## src/rtl/au_down_counter_if.sv

```systemverilog
// Load/status bundle for au_down_counter. The master drives the load request and
// run controls; the slave (the counter) returns ld_ready, the count and the status flags.
interface au_down_counter_if #(
  parameter int WIDTH = 8
);
  // Load handshake: a load transfers on a rising clk edge where ld_valid and ld_ready
  // are both high. ld_data only has to be stable while ld_valid is high. ld_ready is
  // combinational: it is high outside RUN and is forced low by abort.
  logic             ld_valid;
  logic             ld_ready;
  logic [WIDTH-1:0] ld_data;
  logic             en;
  logic             abort;
  logic [WIDTH-1:0] cnt;
  logic             busy;
  logic             done;
  logic [1:0]       dbg_state;

  modport master (
    output ld_valid, ld_data, en, abort,
    input  ld_ready, cnt, busy, done, dbg_state
  );

  modport slave (
    input  ld_valid, ld_data, en, abort,
    output ld_ready, cnt, busy, done, dbg_state
  );
endinterface

```

## src/rtl/au_down_counter.sv

```systemverilog
// Loadable, enable-gated down-counter/timer built around the AU_dec prefix decrementer.
// Optional periodic mode: define AU_DOWN_COUNTER_RELOAD_EN to reload on terminal count.
module AU_dec #(
  parameter int WIDTH = 8,
  parameter int ARCH  = 0
) (
  input  logic [WIDTH-1:0] a,
  output logic [WIDTH-1:0] y
);
  // z[i] is high when a[i:0] is all zero; bit i of a-1 flips when every lower bit is zero.
  logic [WIDTH-1:0] z;

  always_comb begin
    z = ~a;
    if (ARCH == 1) begin
      // Kogge-Stone: descending index keeps each level reading the previous level.
      for (int d = 1; d < WIDTH; d = d * 2) begin
        for (int i = WIDTH - 1; i >= d; i--) begin
          z[i] = z[i] & z[i-d];
        end
      end
    end else if (ARCH == 2) begin
      // Sklansky: odd blocks take the last prefix of the block just below them.
      for (int d = 1; d < WIDTH; d = d * 2) begin
        for (int i = 0; i < WIDTH; i++) begin
          if (((i / d) % 2) == 1) begin
            z[i] = z[i] & z[(i/d)*d-1];
          end
        end
      end
    end else begin
      for (int i = 1; i < WIDTH; i++) begin
        z[i] = z[i] & z[i-1];
      end
    end
  end

  assign y = a ^ ((z << 1) | WIDTH'(1));
endmodule

module au_down_counter #(
  parameter int WIDTH = 8,
  parameter int ARCH  = 0
) (
  input logic              clk,
  input logic              rst,
  au_down_counter_if.slave bus
);
  typedef enum logic [1:0] {
    IDLE = 2'd0,
    RUN  = 2'd1,
    DONE = 2'd2
  } state_t;

  state_t           state_q, state_d;
  logic [WIDTH-1:0] cnt_q, cnt_d, cnt_dec;
  logic             done_q, done_d;
  logic             load;

  AU_dec #(.WIDTH(WIDTH), .ARCH(ARCH)) u_dec (
    .a (cnt_q),
    .y (cnt_dec)
  );

  assign bus.ld_ready  = (state_q != RUN) & ~bus.abort;
  assign load          = bus.ld_valid & bus.ld_ready;
  assign bus.cnt       = cnt_q;
  assign bus.busy      = (state_q == RUN);
  assign bus.done      = done_q;
  assign bus.dbg_state = state_q;

`ifdef AU_DOWN_COUNTER_RELOAD_EN
  logic [WIDTH-1:0] reload_q;

  always_ff @(posedge clk or posedge rst) begin
    if (rst) begin
      reload_q <= '0;
    end else if (load) begin
      reload_q <= bus.ld_data;
    end
  end
`endif

  always_ff @(posedge clk or posedge rst) begin
    if (rst) begin
      state_q <= IDLE;
      cnt_q   <= '0;
      done_q  <= 1'b0;
    end else begin
      state_q <= state_d;
      cnt_q   <= cnt_d;
      done_q  <= done_d;
    end
  end

  always_comb begin
    state_d = state_q;
    cnt_d   = cnt_q;
    done_d  = 1'b0;
    if (bus.abort) begin
      state_d = IDLE;
      cnt_d   = '0;
    end else begin
      case (state_q)
        IDLE, DONE: begin
          if (load) begin
            cnt_d = bus.ld_data;
            if (bus.ld_data == '0) begin
              state_d = DONE;
              done_d  = 1'b1;
            end else begin
              state_d = RUN;
            end
          end
        end
        RUN: begin
          if (bus.en) begin
            // cnt is never 0 in RUN, so the decrementer never wraps.
            if (cnt_q == WIDTH'(1)) begin
              done_d = 1'b1;
`ifdef AU_DOWN_COUNTER_RELOAD_EN
              cnt_d  = reload_q;
`else
              cnt_d   = '0;
              state_d = DONE;
`endif
            end else begin
              cnt_d = cnt_dec;
            end
          end
        end
        default: begin
          state_d = IDLE;
          cnt_d   = '0;
        end
      endcase
    end
  end
endmodule

```

## src/flat_wrapper.sv

```systemverilog
// flat-port wrapper written by rule: the top's interface ports become plain ports
module au_down_counter_flat 
#(
  parameter int WIDTH = 8,
  parameter int ARCH  = 0
)
  (clk, rst, bus_ld_valid, bus_ld_data, bus_en, bus_abort, bus_ld_ready, bus_cnt, bus_busy, bus_done, bus_dbg_state);
  au_down_counter_if #(.WIDTH(WIDTH)) bus_i ();
  input logic clk;
  input logic rst;
  input wire logic [$bits(bus_i.ld_valid)-1:0] bus_ld_valid;
  input wire logic [$bits(bus_i.ld_data)-1:0] bus_ld_data;
  input wire logic [$bits(bus_i.en)-1:0] bus_en;
  input wire logic [$bits(bus_i.abort)-1:0] bus_abort;
  output wire logic [$bits(bus_i.ld_ready)-1:0] bus_ld_ready;
  output wire logic [$bits(bus_i.cnt)-1:0] bus_cnt;
  output wire logic [$bits(bus_i.busy)-1:0] bus_busy;
  output wire logic [$bits(bus_i.done)-1:0] bus_done;
  output wire logic [$bits(bus_i.dbg_state)-1:0] bus_dbg_state;
  assign bus_i.ld_valid = bus_ld_valid;
  assign bus_i.ld_data = bus_ld_data;
  assign bus_i.en = bus_en;
  assign bus_i.abort = bus_abort;
  assign bus_ld_ready = bus_i.ld_ready;
  assign bus_cnt = bus_i.cnt;
  assign bus_busy = bus_i.busy;
  assign bus_done = bus_i.done;
  assign bus_dbg_state = bus_i.dbg_state;
  au_down_counter #(.WIDTH(WIDTH), .ARCH(ARCH)) u_core (.clk(clk), .rst(rst), .bus(bus_i));
endmodule
```

## config.mk

```make
export PLATFORM = asap7
export DESIGN_NAME = au_down_counter_flat
export DESIGN_NICKNAME = d
export VERILOG_FILES = /design/src/rtl/au_down_counter_if.sv /design/src/rtl/au_down_counter.sv /design/src/flat_wrapper.sv
export SDC_FILE = /design/constraint.sdc
export NUM_CORES = 1
export LEC_CHECK = 0
export ABC_AREA = 1
export BUFFER_PORTS_ARGS = -buffer_cell BUFx2_ASAP7_75t_R
export CAP_MARGIN = 25
export CORE_MARGIN = 2
export CORE_UTILIZATION = 53
export CORNER = WC
export CTS_BUF_LIST = BUFx16f_ASAP7_75t_R
export DETAILED_ROUTE_END_ITERATION = 8
export PLACE_DENSITY = 0.81
export REMOVE_ABC_BUFFERS = 1
export SLEW_MARGIN = 20
export SYNTH_ARGS = -nofsm -noshare
export SYNTH_HDL_FRONTEND = slang
export SYNTH_SLANG_ARGS = --single-unit
```

## constraint.sdc

```tcl
# times in ps, capacitances in fF
create_clock -name clk -period 630 [get_ports clk]
set_input_delay 157.5 -clock clk [delete_from_list [all_inputs] [get_ports clk]]
set_output_delay 157.5 -clock clk [all_outputs]
set_load 2 [all_outputs]
```

## asap7_excerpts/config.mk

```make
# From asap7/config.mk (excerpt)
# The design's config.mk overrides what is set with ?=.
export DONT_USE_CELLS          = *x1p*_ASAP7* *xp*_ASAP7*
export DONT_USE_CELLS          += SDF* ICG*
export PLACE_DENSITY ?= 0.60
export MIN_ROUTING_LAYER       ?= M2
export MIN_CLK_ROUTING_LAYER   ?= M4
export MAX_ROUTING_LAYER       ?= M7
```

## asap7_excerpts/tech.lef

```lef
# From asap7/lef/asap7_tech_1x_201209.lef (excerpt)
LAYER M2
  TYPE ROUTING ;
  DIRECTION HORIZONTAL ;
  WIDTH 0.018 ;
  PITCH 0.045 0.036 ;
END M2
LAYER M3
  TYPE ROUTING ;
  DIRECTION VERTICAL ;
  PITCH 0.036 ;
  WIDTH 0.018 ;
END M3
LAYER M4
  TYPE ROUTING ;
  DIRECTION HORIZONTAL ;
  PITCH 0.048 ;
  WIDTH 0.024 ;
END M4
LAYER M5
  TYPE ROUTING ;
  DIRECTION VERTICAL ;
  PITCH 0.048 ;
  WIDTH 0.024 ;
END M5
LAYER M6
  TYPE ROUTING ;
  DIRECTION HORIZONTAL ;
  PITCH 0.064 ;
  WIDTH 0.032 ;
END M6
LAYER M7
  TYPE ROUTING ;
  DIRECTION VERTICAL ;
  PITCH 0.064 ;
  WIDTH 0.032 ;
  TYPE ROUTING ;
  DIRECTION VERTICAL ;
END M7
# From asap7/lef/asap7sc7p5t_28_R_1x_220121a.lef (excerpt)
SITE asap7sc7p5t
  CLASS CORE ;
  SIZE 0.054 BY 0.270 ;
END asap7sc7p5t
```

## asap7_excerpts/setRC.tcl

```tcl
# From asap7/setRC.tcl (excerpt)
# Resistance in kohm and capacitance in fF, per um of wire. Final timing uses extracted values instead.
set_layer_rc -layer M2 -resistance 4.62311E-02 -capacitance 1.84542E-01
set_layer_rc -layer M3 -resistance 3.63251E-02 -capacitance 1.53955E-01
set_layer_rc -layer M4 -resistance 2.03083E-02 -capacitance 1.89434E-01
set_layer_rc -layer M5 -resistance 1.93005E-02 -capacitance 1.71593E-01
set_layer_rc -layer M6 -resistance 1.18619E-02 -capacitance 1.76146E-01
set_layer_rc -layer M7 -resistance 1.25311E-02 -capacitance 1.47030E-01
set_wire_rc -signal -resistance 3.23151E-02 -capacitance 1.73323E-01
set_wire_rc -clock -resistance 5.13971E-02 -capacitance 1.44549E-01
```

## asap7_excerpts/cells.lib

```liberty
/* An excerpt, not the whole library; the values are those that the flow read. Cells: for some kinds
   of gate, the type with the most instances after synthesis of run 1. Some cells of the worst setup
   path after synthesis of run 1 are included. Some of that path's arcs have their delay table, in
   full. The other tables are samples, cut to their first index points. Units and nominal
   conditions, the same in each file, are given once. Other cells, attributes and tables are
   omitted. */
/* asap7/lib/NLDM/asap7sc7p5t_AO_RVT_SS_nldm_211120.lib.gz */
library (asap7sc7p5t_AO_RVT_SS_nldm_211120) {
  delay_model : table_lookup;
  capacitive_load_unit (1,ff);
  leakage_power_unit : "1pW";
  time_unit : "1ps";
  voltage_unit : "1V";
  nom_temperature : 100;
  nom_voltage : 0.63;
  operating_conditions (PVT_0P63V_100C) {
    process : 1;
    temperature : 100;
    voltage : 0.63;
  }
  cell (AOI21x1_ASAP7_75t_R) {
    area : 0.11664;
    leakage_power () {
      value : 1808.77;
    }
    pin (Y) {
      direction : output;
      function : "(!A1 * !B) + (!A2 * !B)";
      max_capacitance : 23.04;
    }
    pin (A1) {
      direction : input;
      capacitance : 1.02945;
      rise_capacitance : 1.02081;
      fall_capacitance : 1.02945;
    }
    pin (A2) {
      direction : input;
      capacitance : 0.885352;
      rise_capacitance : 0.885352;
      fall_capacitance : 0.883103;
    }
    pin (B) {
      direction : input;
      capacitance : 1.06635;
      rise_capacitance : 1.06635;
      fall_capacitance : 1.06424;
    }
  }
}
/* asap7/lib/NLDM/asap7sc7p5t_INVBUF_RVT_SS_nldm_220122.lib.gz */
library (asap7sc7p5t_INVBUF_RVT_SS_nldm_211120) {
  lu_table_template (delay_template_7x7_x1) {
    variable_1 : input_net_transition;
    variable_2 : total_output_net_capacitance;
  }
  cell (INVx1_ASAP7_75t_R) {
    area : 0.04374;
    leakage_power () {
      value : 707.158;
    }
    pin (Y) {
      direction : output;
      function : "!A";
      max_capacitance : 46.08;
    }
    pin (A) {
      direction : input;
      capacitance : 0.578766;
      rise_capacitance : 0.578766;
      fall_capacitance : 0.578112;
    }
  }
  cell (INVx2_ASAP7_75t_R) {
    area : 0.05832;
    pin (Y) {
      direction : output;
      function : "!A";
      max_capacitance : 92.16;
      timing () {
        related_pin : "A";
        timing_sense : negative_unate;
        timing_type : combinational;
        cell_fall (delay_template_7x7_x1) {
          index_1 ("5, 10, 20, 40, 80, 160, 320");
          index_2 ("1.44, 2.88, 5.76, 11.52, 23.04, 46.08, 92.16");
          values ( \
            "7.64839, 11.1772, 18.1694, 32.1173, 59.9632, 115.725, 227.122", \
            "9.46342, 13.0007, 20.0403, 33.9318, 61.8148, 117.44, 228.859", \
            "12.669, 16.7959, 23.8112, 37.7325, 65.6073, 121.241, 232.515", \
            "17.0873, 22.8326, 31.5101, 45.5291, 73.4547, 129.268, 240.304", \
            "23.0666, 31.2309, 43.3065, 60.842, 88.9141, 143.928, 254.577", \
            "31.041, 42.288, 59.2652, 84.1483, 119.386, 175.811, 286.956", \
            "41.5641, 57.5085, 81.2322, 115.708, 165.692, 236.708, 349.171" \
          );
        }
      }
    }
    pin (A) {
      direction : input;
      capacitance : 1.10936;
      rise_capacitance : 1.10936;
      fall_capacitance : 1.10765;
    }
  }
}
/* asap7/lib/NLDM/asap7sc7p5t_OA_RVT_SS_nldm_211120.lib.gz */
library (asap7sc7p5t_OA_RVT_SS_nldm_211120) {
  cell (OAI21x1_ASAP7_75t_R) {
    area : 0.11664;
    leakage_power () {
      value : 1909.21;
    }
    pin (Y) {
      direction : output;
      function : "(!A1 * !A2) + (!B)";
      max_capacitance : 46.08;
    }
    pin (A1) {
      direction : input;
      capacitance : 1.02824;
      rise_capacitance : 1.02824;
      fall_capacitance : 1.01848;
    }
    pin (A2) {
      direction : input;
      capacitance : 0.874367;
      rise_capacitance : 0.874367;
      fall_capacitance : 0.872499;
    }
    pin (B) {
      direction : input;
      capacitance : 1.16756;
      rise_capacitance : 1.16664;
      fall_capacitance : 1.16756;
    }
  }
}
/* asap7/lib/NLDM/asap7sc7p5t_SEQ_RVT_SS_nldm_220123.lib */
library (asap7sc7p5t_SEQ_RVT_SS_nldm_220123) {
  power_lut_template (passive_power_template_7x1) {
    variable_1 : input_transition_time;
  }
  cell (DFFASRHQNx1_ASAP7_75t_R) {
    area : 0.37908;
    leakage_power () {
      value : 4004.39;
    }
    pin (QN) {
      direction : output;
      function : "IQN";
      max_capacitance : 46.08;
    }
    pin (CLK) {
      direction : input;
      capacitance : 0.433982;
      rise_capacitance : 0.433982;
      fall_capacitance : 0.433396;
      internal_power () {
        when : "(!D * !RESETN * !SETN * !QN)";
        rise_power (passive_power_template_7x1) {
          index_1 ("5, 10, 20");
          values ( \
            "0.212268, 0.210696, 0.208206" \
          );
        }
      }
    }
    pin (D) {
      direction : input;
      capacitance : 0.527811;
      rise_capacitance : 0.527811;
      fall_capacitance : 0.521693;
    }
    pin (RESETN) {
      direction : input;
      capacitance : 0.704025;
      rise_capacitance : 0.704025;
      fall_capacitance : 0.701066;
    }
    pin (SETN) {
      direction : input;
      capacitance : 1.02641;
      rise_capacitance : 1.02641;
      fall_capacitance : 1.0259;
    }
    ff (IQN,IQNN) {
      clear : "!SETN";
      clocked_on : "CLK";
      next_state : "!D";
      preset : "!RESETN";
    }
  }
}
/* asap7/lib/NLDM/asap7sc7p5t_SIMPLE_RVT_SS_nldm_211120.lib.gz */
library (asap7sc7p5t_SIMPLE_RVT_SS_nldm_211120) {
  lu_table_template (delay_template_7x7_x1) {
    variable_1 : input_net_transition;
    variable_2 : total_output_net_capacitance;
  }
  power_lut_template (power_template_7x7_x1) {
    variable_1 : input_transition_time;
    variable_2 : total_output_net_capacitance;
  }
  cell (AND2x4_ASAP7_75t_R) {
    area : 0.1458;
    pin (Y) {
      direction : output;
      function : "(A * B)";
      max_capacitance : 184.32;
      timing () {
        related_pin : "B";
        timing_sense : positive_unate;
        timing_type : combinational;
        cell_rise (delay_template_7x7_x1) {
          index_1 ("5, 10, 20, 40, 80, 160, 320");
          index_2 ("2.88, 5.76, 11.52, 23.04, 46.08, 92.16, 184.32");
          values ( \
            "26.8267, 32.4582, 42.4142, 61.3211, 98.4375, 172.419, 320.212", \
            "28.371, 33.9928, 43.9533, 62.8167, 99.9406, 173.908, 321.657", \
            "31.7077, 37.3114, 47.2811, 66.1384, 103.271, 177.245, 324.986", \
            "37.8685, 43.4613, 53.421, 72.3077, 109.435, 183.454, 331.225", \
            "46.6679, 52.425, 62.5623, 81.5753, 118.725, 192.673, 340.453", \
            "58.7975, 64.7971, 75.0238, 94.0764, 131.304, 205.325, 353.032", \
            "74.5627, 81.2622, 91.7229, 110.684, 147.715, 221.954, 369.944" \
          );
        }
      }
    }
    pin (A) {
      direction : input;
      capacitance : 0.952813;
      rise_capacitance : 0.952813;
      fall_capacitance : 0.933266;
    }
    pin (B) {
      direction : input;
      capacitance : 0.914873;
      rise_capacitance : 0.914334;
      fall_capacitance : 0.914873;
    }
  }
  cell (NAND2x1_ASAP7_75t_R) {
    area : 0.08748;
    leakage_power () {
      value : 1019.9;
    }
    pin (Y) {
      direction : output;
      function : "(!A) + (!B)";
      max_capacitance : 46.08;
      internal_power () {
        related_pin : "B";
        rise_power (power_template_7x7_x1) {
          index_1 ("5, 10, 20");
          index_2 ("0.72, 1.44, 2.88");
          values ( \
            "0.154834, 0.159677, 0.1632", \
            "0.148475, 0.154539, 0.158739", \
            "0.143537, 0.146808, 0.152931" \
          );
        }
      }
    }
    pin (A) {
      direction : input;
      capacitance : 0.924899;
      rise_capacitance : 0.924899;
      fall_capacitance : 0.89242;
    }
    pin (B) {
      direction : input;
      capacitance : 0.924444;
      rise_capacitance : 0.924352;
      fall_capacitance : 0.924444;
    }
  }
}
```

=== Yosys cells after proc, flatten, opt, wreduce, memory -nomap -nowiden ===
Cells that the tools add are included.

* Input port bits: 13
* Register bits after elaboration: 11
* Output and inout bits: 13

* Reduce and logical (&&, ||, !) cells: 5
* Mux-type cells: 17
* Bitwise operators: 11
* Equality and inequality tests: 7

{| class="wikitable"
|+ Operators with widths
! operator !! number
|-
| $mux W8 || 4
|-
| $pmux W8 S2 || 1
|-
| $mux W2 || 5
|-
| $and A1 B1 Y1 || 8
|-
| $eq A8 B1 Y1 const B || 1
|-
| $logic_not A8 Y1 || 1
|-
| $xor A8 B8 Y8 || 1
|-
| $not A7 Y7 || 1
|-
| $ne A3 B2 Y1 const B || 2
|-
| $mux W1 || 5
|-
| $pmux W2 S2 || 1
|-
| $ne A3 B3 Y1 const B || 1
|-
| $reduce_and A3 Y1 || 1
|-
| $eq A2 B1 Y1 const B || 1
|-
| $eq A2 B2 Y1 const B || 1
|-
| $logic_not A2 Y1 || 1
|-
| $ne A2 B1 Y1 const B || 1
|-
| $pmux W1 S2 || 1
|-
| $reduce_and A2 Y1 || 1
|-
| $reduce_or A2 Y1 || 1
|-
| $not A1 Y1 || 1
|}

=== Logic depth before layout (Yosys ltp) ===
Gate-level depths: netlist of run 1.

* Depth in word-level cells: 12
* Mapped depth: 7

=== Cells and area by module ===
From an unflattened synthesis of run 1, not the netlist that was laid out.

* Cells, all modules: 131
* Area, all modules: 16.665 µm²

{| class="wikitable"
|+ Modules (own cells, without submodules)
! module !! times used !! area each (µm²) !! sequential area each (µm²) !! cells an instance
|-
| au_down_counter || 1 || 14.026 || 4.170 || 110
|-
| AU_dec || 1 || 2.639 || 0.000 || 21
|}

=== Worst setup path after synthesis of run 1 ===
OpenSTA, ideal clock, no wires.

* Path type: input -> register
* Start: input bus_abort
* End: register u_core.cnt_q[3], in the netlist u_core.bus.cnt[3]
* Setup slack: 221.0 ps
* Path buffers: 0
* Setup time: 41.7 ps
* Stages: 6
* Data arrival time: 367.3 ps
* Cells stage by stage: INVx2 AND3x1 AOI21x1 AND2x4 INVx2 OAI22x1

* Cells in the longest elaborated chain, start to end: 5

{| class="wikitable"
|+ Ends and longest elaborated chain
! what !! line !! source
|-
| start: declaration || flat_wrapper.sv:14 || <nowiki>input wire logic [$bits(bus_i.abort)-1:0] bus_abort;</nowiki>
|-
| $not A1 Y1 || au_down_counter.sv:65 || <nowiki>assign bus.ld_ready = (state_q != RUN) & ~bus.abort;</nowiki>
|-
| $and A1 B1 Y1 || au_down_counter.sv:65 ||
|-
| $and A1 B1 Y1 || au_down_counter.sv:66 || <nowiki>assign load = bus.ld_valid & bus.ld_ready;</nowiki>
|-
| $ne A3 B2 Y1 (no line) || - ||
|-
| $reduce_and A2 Y1 (no line) || - ||
|-
| end signal: assignment || au_down_counter.sv:91 || <nowiki>cnt_q <= cnt_d;</nowiki>
|-
| end: declaration || au_down_counter.sv:56 || <nowiki>logic [WIDTH-1:0] cnt_q, cnt_d, cnt_dec;</nowiki>
|}

Several ways; a longest one is shown, not always the timed one.
A chain may end at the register's enable or synchronous reset.

=== Final worst setup path of run 1 ===
* Start: register u_core.state_q[0], in the netlist u_core.bus.dbg_state[0]
* End: output bus_ld_ready

* Cells in the longest elaborated chain, start to end: 2

{| class="wikitable"
|+ Ends and longest elaborated chain
! what !! line !! source
|-
| start: declaration || au_down_counter.sv:55 || <nowiki>state_t state_q, state_d;</nowiki>
|-
| start signal: assignment || au_down_counter.sv:90 || <nowiki>state_q <= state_d;</nowiki>
|-
| $ne A2 B1 Y1 || au_down_counter.sv:65 ||
|-
| $and A1 B1 Y1 || au_down_counter.sv:65 ||
|-
| end: declaration || flat_wrapper.sv:15 || <nowiki>output wire logic [$bits(bus_i.ld_ready)-1:0] bus_ld_ready;</nowiki>
|}

No other way between the ends.

=== The excerpt's cells in the synthesized netlist of run 1 ===
{| class="wikitable"
|+ Instances and area
! cell !! number !! total area (µm²)
|-
| INVx1 || 19 || 0.831
|-
| NAND2x1 || 12 || 1.050
|-
| DFFASRHQNx1 || 11 || 4.170
|-
| OAI21x1 || 8 || 0.933
|-
| AOI21x1 || 7 || 0.816
|-
| INVx2 || 4 || 0.233
|-
| AND2x4 || 1 || 0.146
|-
| types not in the excerpt (15) || 37 || 3.937
|-
| all cells || 99 || 12.116
|}

=== Worst setup path after synthesis of run 1, arc by arc ===
OpenSTA, ideal clock, no wires.

* Path type: input -> register
* Arrival at the input port: 157.5 ps

{| class="wikitable"
|+ Arc by arc
! cell !! arc !! edge in and out !! input slew (ps) !! fanout !! output load (fF) !! cell delay (ps)
|-
| INVx2 || A to Y || rise to fall || 0.0 || 7 || 4.47 || 13.2
|-
| AND3x1 || A to Y || fall to fall || 23.7 || 2 || 2.13 || 34.2
|-
| AOI21x1 || B to Y || fall to rise || 26.7 || 8 || 7.51 || 65.1
|-
| AND2x4 || B to Y || rise to rise || 115.3 || 5 || 5.15 || 56.6
|-
| INVx2 || A to Y || rise to fall || 29.0 || 3 || 2.94 || 19.7
|-
| OAI22x1 || B2 to Y || fall to rise || 20.9 || 1 || 0.53 || 21.0
|}

* Data arrival time: 367.3 ps
* Data required time: 588.3 ps
* Setup slack: 221.0 ps

==> run metrics, run 1 <==
time the final worst path needs with I/O delays and setup 498 ps; final worst-path cycle share 79.0%; unrepaired setup endpoints after global routing no; number of buffers inserted by post-CTS setup repair 0; antenna violation net count after detailed routing 0; final routed wire length divided by cell count 1.68 microns; router iterations before antenna repair 2; vias per std cell 5.67; via count of the first global-routing pass 950; arrival time of the worst setup path 340 ps; final antenna diode count 0; area growth from synthesis to final layout 34.5%; pin count of the biggest net entering global routing 13; largest incremental delay on the critical path 153 ps; Worst Max-Slew Pin Slew 173 ps; # H-tree levels 1; Synth Warn # 1; routed wire length 288 microns; Cell Area, Synth 12.1 sq um; TritonCTS clock tree built; Buf+Inv Stages, Crit Path 1; startpoint class of the critical path register; DRC marker count from the first detailed-route iteration 20; type of destination of the critical path output port; HPWL reported at the end of detailed placement 243 microns; Syn Area/Cell 0.122 sq um; I/O pin cnt 26; Nets 151; start-to-end type of the worst setup path reg2out; post-synth cell types 22; post-CTS sizing 0; number of DRC violations after detailed routing 0; top post-synthesis cells by area DFFASRHQNx1_ASAP7_75t_R, NAND2x1_ASAP7_75t_R, OAI21x1_ASAP7_75t_R; fraction of layout cells with a size suffix above 1 32.1%; area enclosed by the die boundary 77.1 sq um; top achievable clock speed 2010 MHz; data required time at the worst endpoint 473 ps; effective utilization at floorplan 56.2%; overflow left after global routing 0; CTS Buf Count 3; Top Family by Delay on Critical Path flip-flops; critical path's slowest cell DFFASRHQNx1_ASAP7_75t_R; root buf cell BUFx16f_ASAP7_75t_R; max capacitance violation total 0; # port buffers 25; Slew Limit Headroom 45.9%; setup_tns 0 ps; count of hold buffers inserted by post-cts repair 0; number of filler instances in the final layout 126; post-synthesis async set-or-reset flop share 100%; endpoints failing setup 0; Core Rows 17; total vias in the final route 970; number of synthesized register bits 11; top_reg_cell synth DFFASRHQNx1_ASAP7_75t_R; total global-route track usage 4.80%; clock-pin slew on the worst setup and hold paths 12 ps; post-route worst hold slack 94.7 ps; core area 21.6 sq um; Max Transition Viols Final 0; Static Leakage 162 nW; Max Fanout on Critical Path 12; class of the tightest hold or removal check reg2reg; Power Density 9070 nW/um^2; count of final hold-check violations 0; VDD IR max 0.00387 V; final standard cell utilization of the core 75.6%; deepest clock path buffer count 2; weighted congestion at the end of routability-driven global placement 0.518; number of clock sinks 11; Seq/Total Area, Yosys 34.4%; crit path cell chain NOR2x2 -> NOR2x1 -> BUFx2; result of the run completed; fraction of post-synthesis cell area in the top cell type by area 34.4%; Die Height 8.78 microns; maximum clock skew at final layout 1.39 ps; Post-Synthesis Cells 99; Die W 8.78 microns; global-route wire length before repair 466 microns; largest area contributor in the synthesized netlist DFFASRHQNx1_ASAP7_75t_R; Clk Latency, worst-skew pair 48 ps
area by class of cell:
type                            instances  area, sq um  share of cell area (%)
Inverter                               23         1.06                    6.53
Timing Repair Buffer                   25         1.82                    11.2
Clock inverter                          1       0.0437                   0.268
Sequential cell                        11         4.17                    25.6
Clock buffer                            3        0.962                    5.90
Tie cell                               11        0.481                    2.95
Multi-Input combinational cell         63         6.77                    41.5
Tap cell                               34        0.991                    6.08
state kept, by name (all words and copies together), names as in the netlist:
name	count
u_core.bus.done	1
u_core.bus.cnt	8
u_core.bus.dbg_state	2
per-layer routing:
layer / track usage [%] / up-vias / wire (microns)
M1: - / 380 / -
M2: 8.38 / 508 / 90
M3: 9.63 / 73 / 138
M4: 3.28 / 9 / 47
M5: 2.25 / 0 / 11
M6: 0 / 0 / 0
M7: 0 / - / 0
through the flow:
| step | area (sq um) | std cells | setup slack (ps) | power, mW |
|---|---|---|---|---|
| finish | 16.3 | 171 | 132 | 0.148 |
| global route | 16.3 | 171 | 123 | 0.154 |
| CTS | 16.3 | 171 | 132 | 0.149 |
| detailed placement | 15.3 | 167 | 169 | 0.115 |
| global placement | 15.3 | 167 | 177 | 0.114 |
| floorplan | 12.5 | 108 | 204 | 0.0973 |
worst reg2reg max path: cells and delay by family, from the launching register on:
kind,cells,stage delay [ps]
simple gates,2,103
flops,1,153
buf+inv,2,67
compound gates,2,91
final timing paths:
path                                          from  slack (ps)           endpoint  cells past startpoint
setup / recovery           u_core.bus.dbg_state[0]         132       bus_ld_ready                      3
hold / removal                   u_core.bus.cnt[5]          95  u_core.bus.cnt[5]                      1
setup reg to reg           u_core.bus.dbg_state[0]         180  u_core.bus.cnt[3]                      6
hold reg to reg                  u_core.bus.cnt[5]          95  u_core.bus.cnt[5]                      1
max in group asynchronous                      rst         454  u_core.bus.cnt[0]                      2
min in group asynchronous                      rst         149  u_core.bus.cnt[1]                      2
cell families (layout without fill, tap and decap cells):
group,Yosys count,count (layout),share of synthesized area [%]
xor gates and xnor gates,3,3,3.97
DFF,11,11,34.4
and+or+nand+nor,35,35,27.3
AOI/OAI and AO/OA,25,25,24.5
buffers and inverters,24,52,9.39
other,1,11,0.361
where the power goes:
part	total, mW	switching (mW)	internal [mW]	leakage, nW
logic	0.0812	0.0458	0.0352	117
clock network	0.0333	0.00738	0.0259	21.6
registers	0.0334	0.0101	0.0233	22.8
synth_stat cells (2+ instances only):
library cell,number
DFFASRHQNx1_ASAP7_75t_R,11
INVx2_ASAP7_75t_R,4
NOR2x1_ASAP7_75t_R,6
AOI22x1_ASAP7_75t_R,3
INVx1_ASAP7_75t_R,19
OAI21x1_ASAP7_75t_R,8
XOR2x2_ASAP7_75t_R,3
AND2x2_ASAP7_75t_R,5
AO21x1_ASAP7_75t_R,4
OR4x1_ASAP7_75t_R,2
AND3x1_ASAP7_75t_R,5
OAI22x1_ASAP7_75t_R,2
NAND2x1_ASAP7_75t_R,12
AOI21x1_ASAP7_75t_R,7
placed cells by master (no fill, tap or decap):
cell type	count
TIEHIx1_ASAP7_75t_R	11
AND3x2_ASAP7_75t_R	1
AOI21x1_ASAP7_75t_R	7
BUFx16f_ASAP7_75t_R	3
AO21x1_ASAP7_75t_R	4
OAI21x1_ASAP7_75t_R	8
XOR2x2_ASAP7_75t_R	3
AND3x1_ASAP7_75t_R	5
NOR2x1_ASAP7_75t_R	6
INVx1_ASAP7_75t_R	20
OAI22x1_ASAP7_75t_R	2
AO22x2_ASAP7_75t_R	1
NAND3x1_ASAP7_75t_R	1
NAND2x1_ASAP7_75t_R	12
AND2x2_ASAP7_75t_R	5
OR4x1_ASAP7_75t_R	2
DFFASRHQNx1_ASAP7_75t_R	11
AOI22x1_ASAP7_75t_R	3
NOR2x2_ASAP7_75t_R	1
BUFx2_ASAP7_75t_R	25
AND2x4_ASAP7_75t_R	1
AND4x1_ASAP7_75t_R	1
INVx2_ASAP7_75t_R	4
No activity file was read; power rests on OpenSTA's default activity.
==> run 2, diff against run 1 <==
CORE_UTILIZATION = 47   (was 53)
PLACE_DENSITY = 0.76   (was 0.81)
clock period = 420 ps   (was 630 ps; I/O delays follow)
==> run 2 against run 1 <==
  * Clock-buffer cell count stayed put
  * Clock power is 51% higher
  * Sequential share of layout area is 0.32 points lower
  * Sequential power is 43% higher
  * Flip-flop and latch count stayed put
  * Critical endpoint unchanged
  * Worst setup slack worse by 120 ps
  * Utilization is 8.0 points lower
  * Via count is 1.9% lower
  * First-iteration DRC count is 10% higher
  * Cell area is 1.3% higher
  * Critical path depth is 1 higher
  * Routed wire length is 5.2% lower
==> run metrics, run 2 (same netlist as run 1, synthesis figures left out) <==
result of the run completed; standard cell area after detailed placement 15.5 sq um (+1.3%); VDD IR max 0.00598 V (+55%); unrepaired setup endpoints after global routing no; # H-tree levels 1 (unchanged); area enclosed by the die boundary 82.4 sq um (+6.9%); I/O pin cnt 26 (unchanged); count of final hold-check violations 0 (unchanged); start point of the critical path u_core.bus.dbg_state[1]; number of clock sinks 11 (unchanged); max capacitance violation total 0 (unchanged); placed cells 171 (+2.4%); fraction of layout cells with a size suffix above 1 33.1% (+0.98 points); maximum clock skew at final layout 1.31 ps (-0.0813 ps); routed length on M3 127 microns (-8.0%); data required time at the worst endpoint 315 ps (-157 ps); router iterations before antenna repair 3 (+1); Clk Latency, worst-skew pair 48 ps (about the same); reg2reg path depth 6 (unchanged); post-CTS sizing 0 (unchanged); type of destination of the critical path output port; Die W 9.08 microns (+3.4%); final worst-path cycle share 96.5%; deepest clock path buffer count 2 (unchanged); Slew Limit Headroom 51.3% (+5.4 points); final antenna diode count 0 (unchanged); core area 24.4 sq um (+13%); total vias in the final route 952 (-1.9%); worst r2r src u_core.bus.cnt[0]; area of the multi-input gates 6.77 sq um (unchanged); global-route wire length before repair 444 microns (-4.7%); CTS Buf Count 3 (unchanged); endpoints failing setup 0 (unchanged); arrival time of the worst setup path 300 ps (-40 ps); pin count of the biggest net entering global routing 12 (-1); total global-route track usage 4.35% (-0.45 points); Total Power 0.221 mW (+50%); setup_tns 0 ps (unchanged); Worst Max-Slew Pin Slew 156 ps (-17.3 ps); count of hold buffers inserted by post-cts repair 0 (unchanged); # port buffers 25 (unchanged); effective utilization at floorplan 49.6% (-6.5 points); most common library cell in the layout ignoring fill and taps BUFx2_ASAP7_75t_R; DRC marker count from the first detailed-route iteration 22 (+10%); time the final worst path needs with I/O delays and setup 405 ps; Static Leakage 164 nW (+1.2%); weighted congestion at the end of routability-driven global placement 0.500 (-3.4%); Die Height 9.08 microns (+3.4%); number of filler instances in the final layout 144 (+14%); clock-pin slew on the worst setup and hold paths 12 ps (about the same); post-route worst hold slack 87.4 ps (-7.24 ps); Max Transition Viols Final 0 (unchanged); Power Density 13400 nW/um^2 (+48%); setup slack of the most critical reg-to-reg path 48 ps (-132 ps); antenna violation net count after detailed routing 0 (unchanged); number of buffers inserted by post-CTS setup repair 0 (unchanged); Core Rows 18 (+1); M2 Routed Length 100 microns (+11%); endpoint of the worst setup timing path bus_ld_ready; HPWL reported at the end of detailed placement 234 microns (-3.8%); Nets 153 (+1.3%); root buf cell BUFx16f_ASAP7_75t_R; start-to-end type of the worst setup path reg2out; overflow left after global routing 0 (unchanged); TritonCTS clock tree built; wire length on M4 27 microns (-43%); area growth from synthesis to final layout 36.2%; top routing layer in use M5; via count of the first global-routing pass 915 (-3.7%); filler-free cell count of the finished design 175 (+2.3%); cell area after layout 16.5 sq um (+1.3%); most frequent cells in the layout BUFx2_ASAP7_75t_R, INVx1_ASAP7_75t_R, NAND2x1_ASAP7_75t_R, DFFASRHQNx1_ASAP7_75t_R, TIEHIx1_ASAP7_75t_R; number of DRC violations after detailed routing 0 (unchanged); Seq. cell area 4.17 sq um (unchanged); Max Fanout on Critical Path 7 (-5); top achievable clock speed 2470 MHz; startpoint class of the critical path register; flip-flop count of the largest register, all copies and words added 8 (unchanged); routed wire length 273 microns (-5.2%); reg-to-reg critical path endpoint u_core.bus.cnt[6]; final routed wire length divided by cell count 1.56 microns (-7.4%); vias per std cell 5.44 (-4.1%); class of the tightest hold or removal check reg2reg
==> run 2: cell count changes in the layout (fill, tap and decap cells not counted), sizes merged <==
| cell | previous run | this run |
|---|---|---|
| BUF | 28 | 30 |
==> run 2: how the worst min path moves through the flow <==
stage,slack [ps],end,startpoint,cells after the start
finish,87,u_core.bus.cnt[5],u_core.bus.cnt[5],1
global route,90,u_core.bus.cnt[5],u_core.bus.cnt[5],1
CTS,88,u_core.bus.cnt[5],u_core.bus.cnt[5],1
detailed placement,88,u_core.bus.cnt[5],u_core.bus.cnt[5],1
global placement,88,u_core.bus.cnt[5],u_core.bus.cnt[5],1
floorplan,85,u_core.bus.cnt[5],u_core.bus.cnt[5],1
==> run 2: critical path, stage by stage, from the launching register on <==
cell                     delay [ps]
DFFASRHQNx1_ASAP7_75t_R         110
INVx1_ASAP7_75t_R                43
NOR2x2_ASAP7_75t_R               41
NOR2x1_ASAP7_75t_R               22
BUFx2_ASAP7_75t_R                35
==> run 2: layer usage <==
| metal | global-route usage (%) | up-vias |
|---|---|---|
| M5 | 2.38 | 0 |
| M7 | 0 | - |
| M1 | - | 384 |
| M2 | 8.36 | 500 |
| M6 | 0 | 0 |
| M3 | 8.44 | 50 |
| M4 | 2.14 | 18 |
==> run 2: area by class of cell <==
| class | instances | area share [%] |
|---|---|---|
| Clock inverter | 1 | 0.265 |
| Inverter | 23 | 6.45 |
| Tap cell | 36 | 6.36 |
| Sequential cell | 11 | 25.3 |
| Tie cell | 11 | 2.92 |
| Clock buffer | 3 | 5.83 |
| Multi-Input combinational cell | 63 | 41.0 |
| Timing Repair Buffer | 27 | 11.9 |
==> run 2: where the power goes <==
part           internal, mW  switching, mW
registers            0.0349         0.0129
logic                0.0538         0.0694
clock network        0.0388         0.0114
total                 0.128         0.0937
==> run 2: stage by stage <==
step                      setup slack, ps  utilization [%]
after global routing                 3.95             67.6
after detailed placement             47.3             63.5
after floorplan                     -6.01                -
final                                14.8             67.6
after CTS                            14.6             67.6
after global placement               52.2             63.5
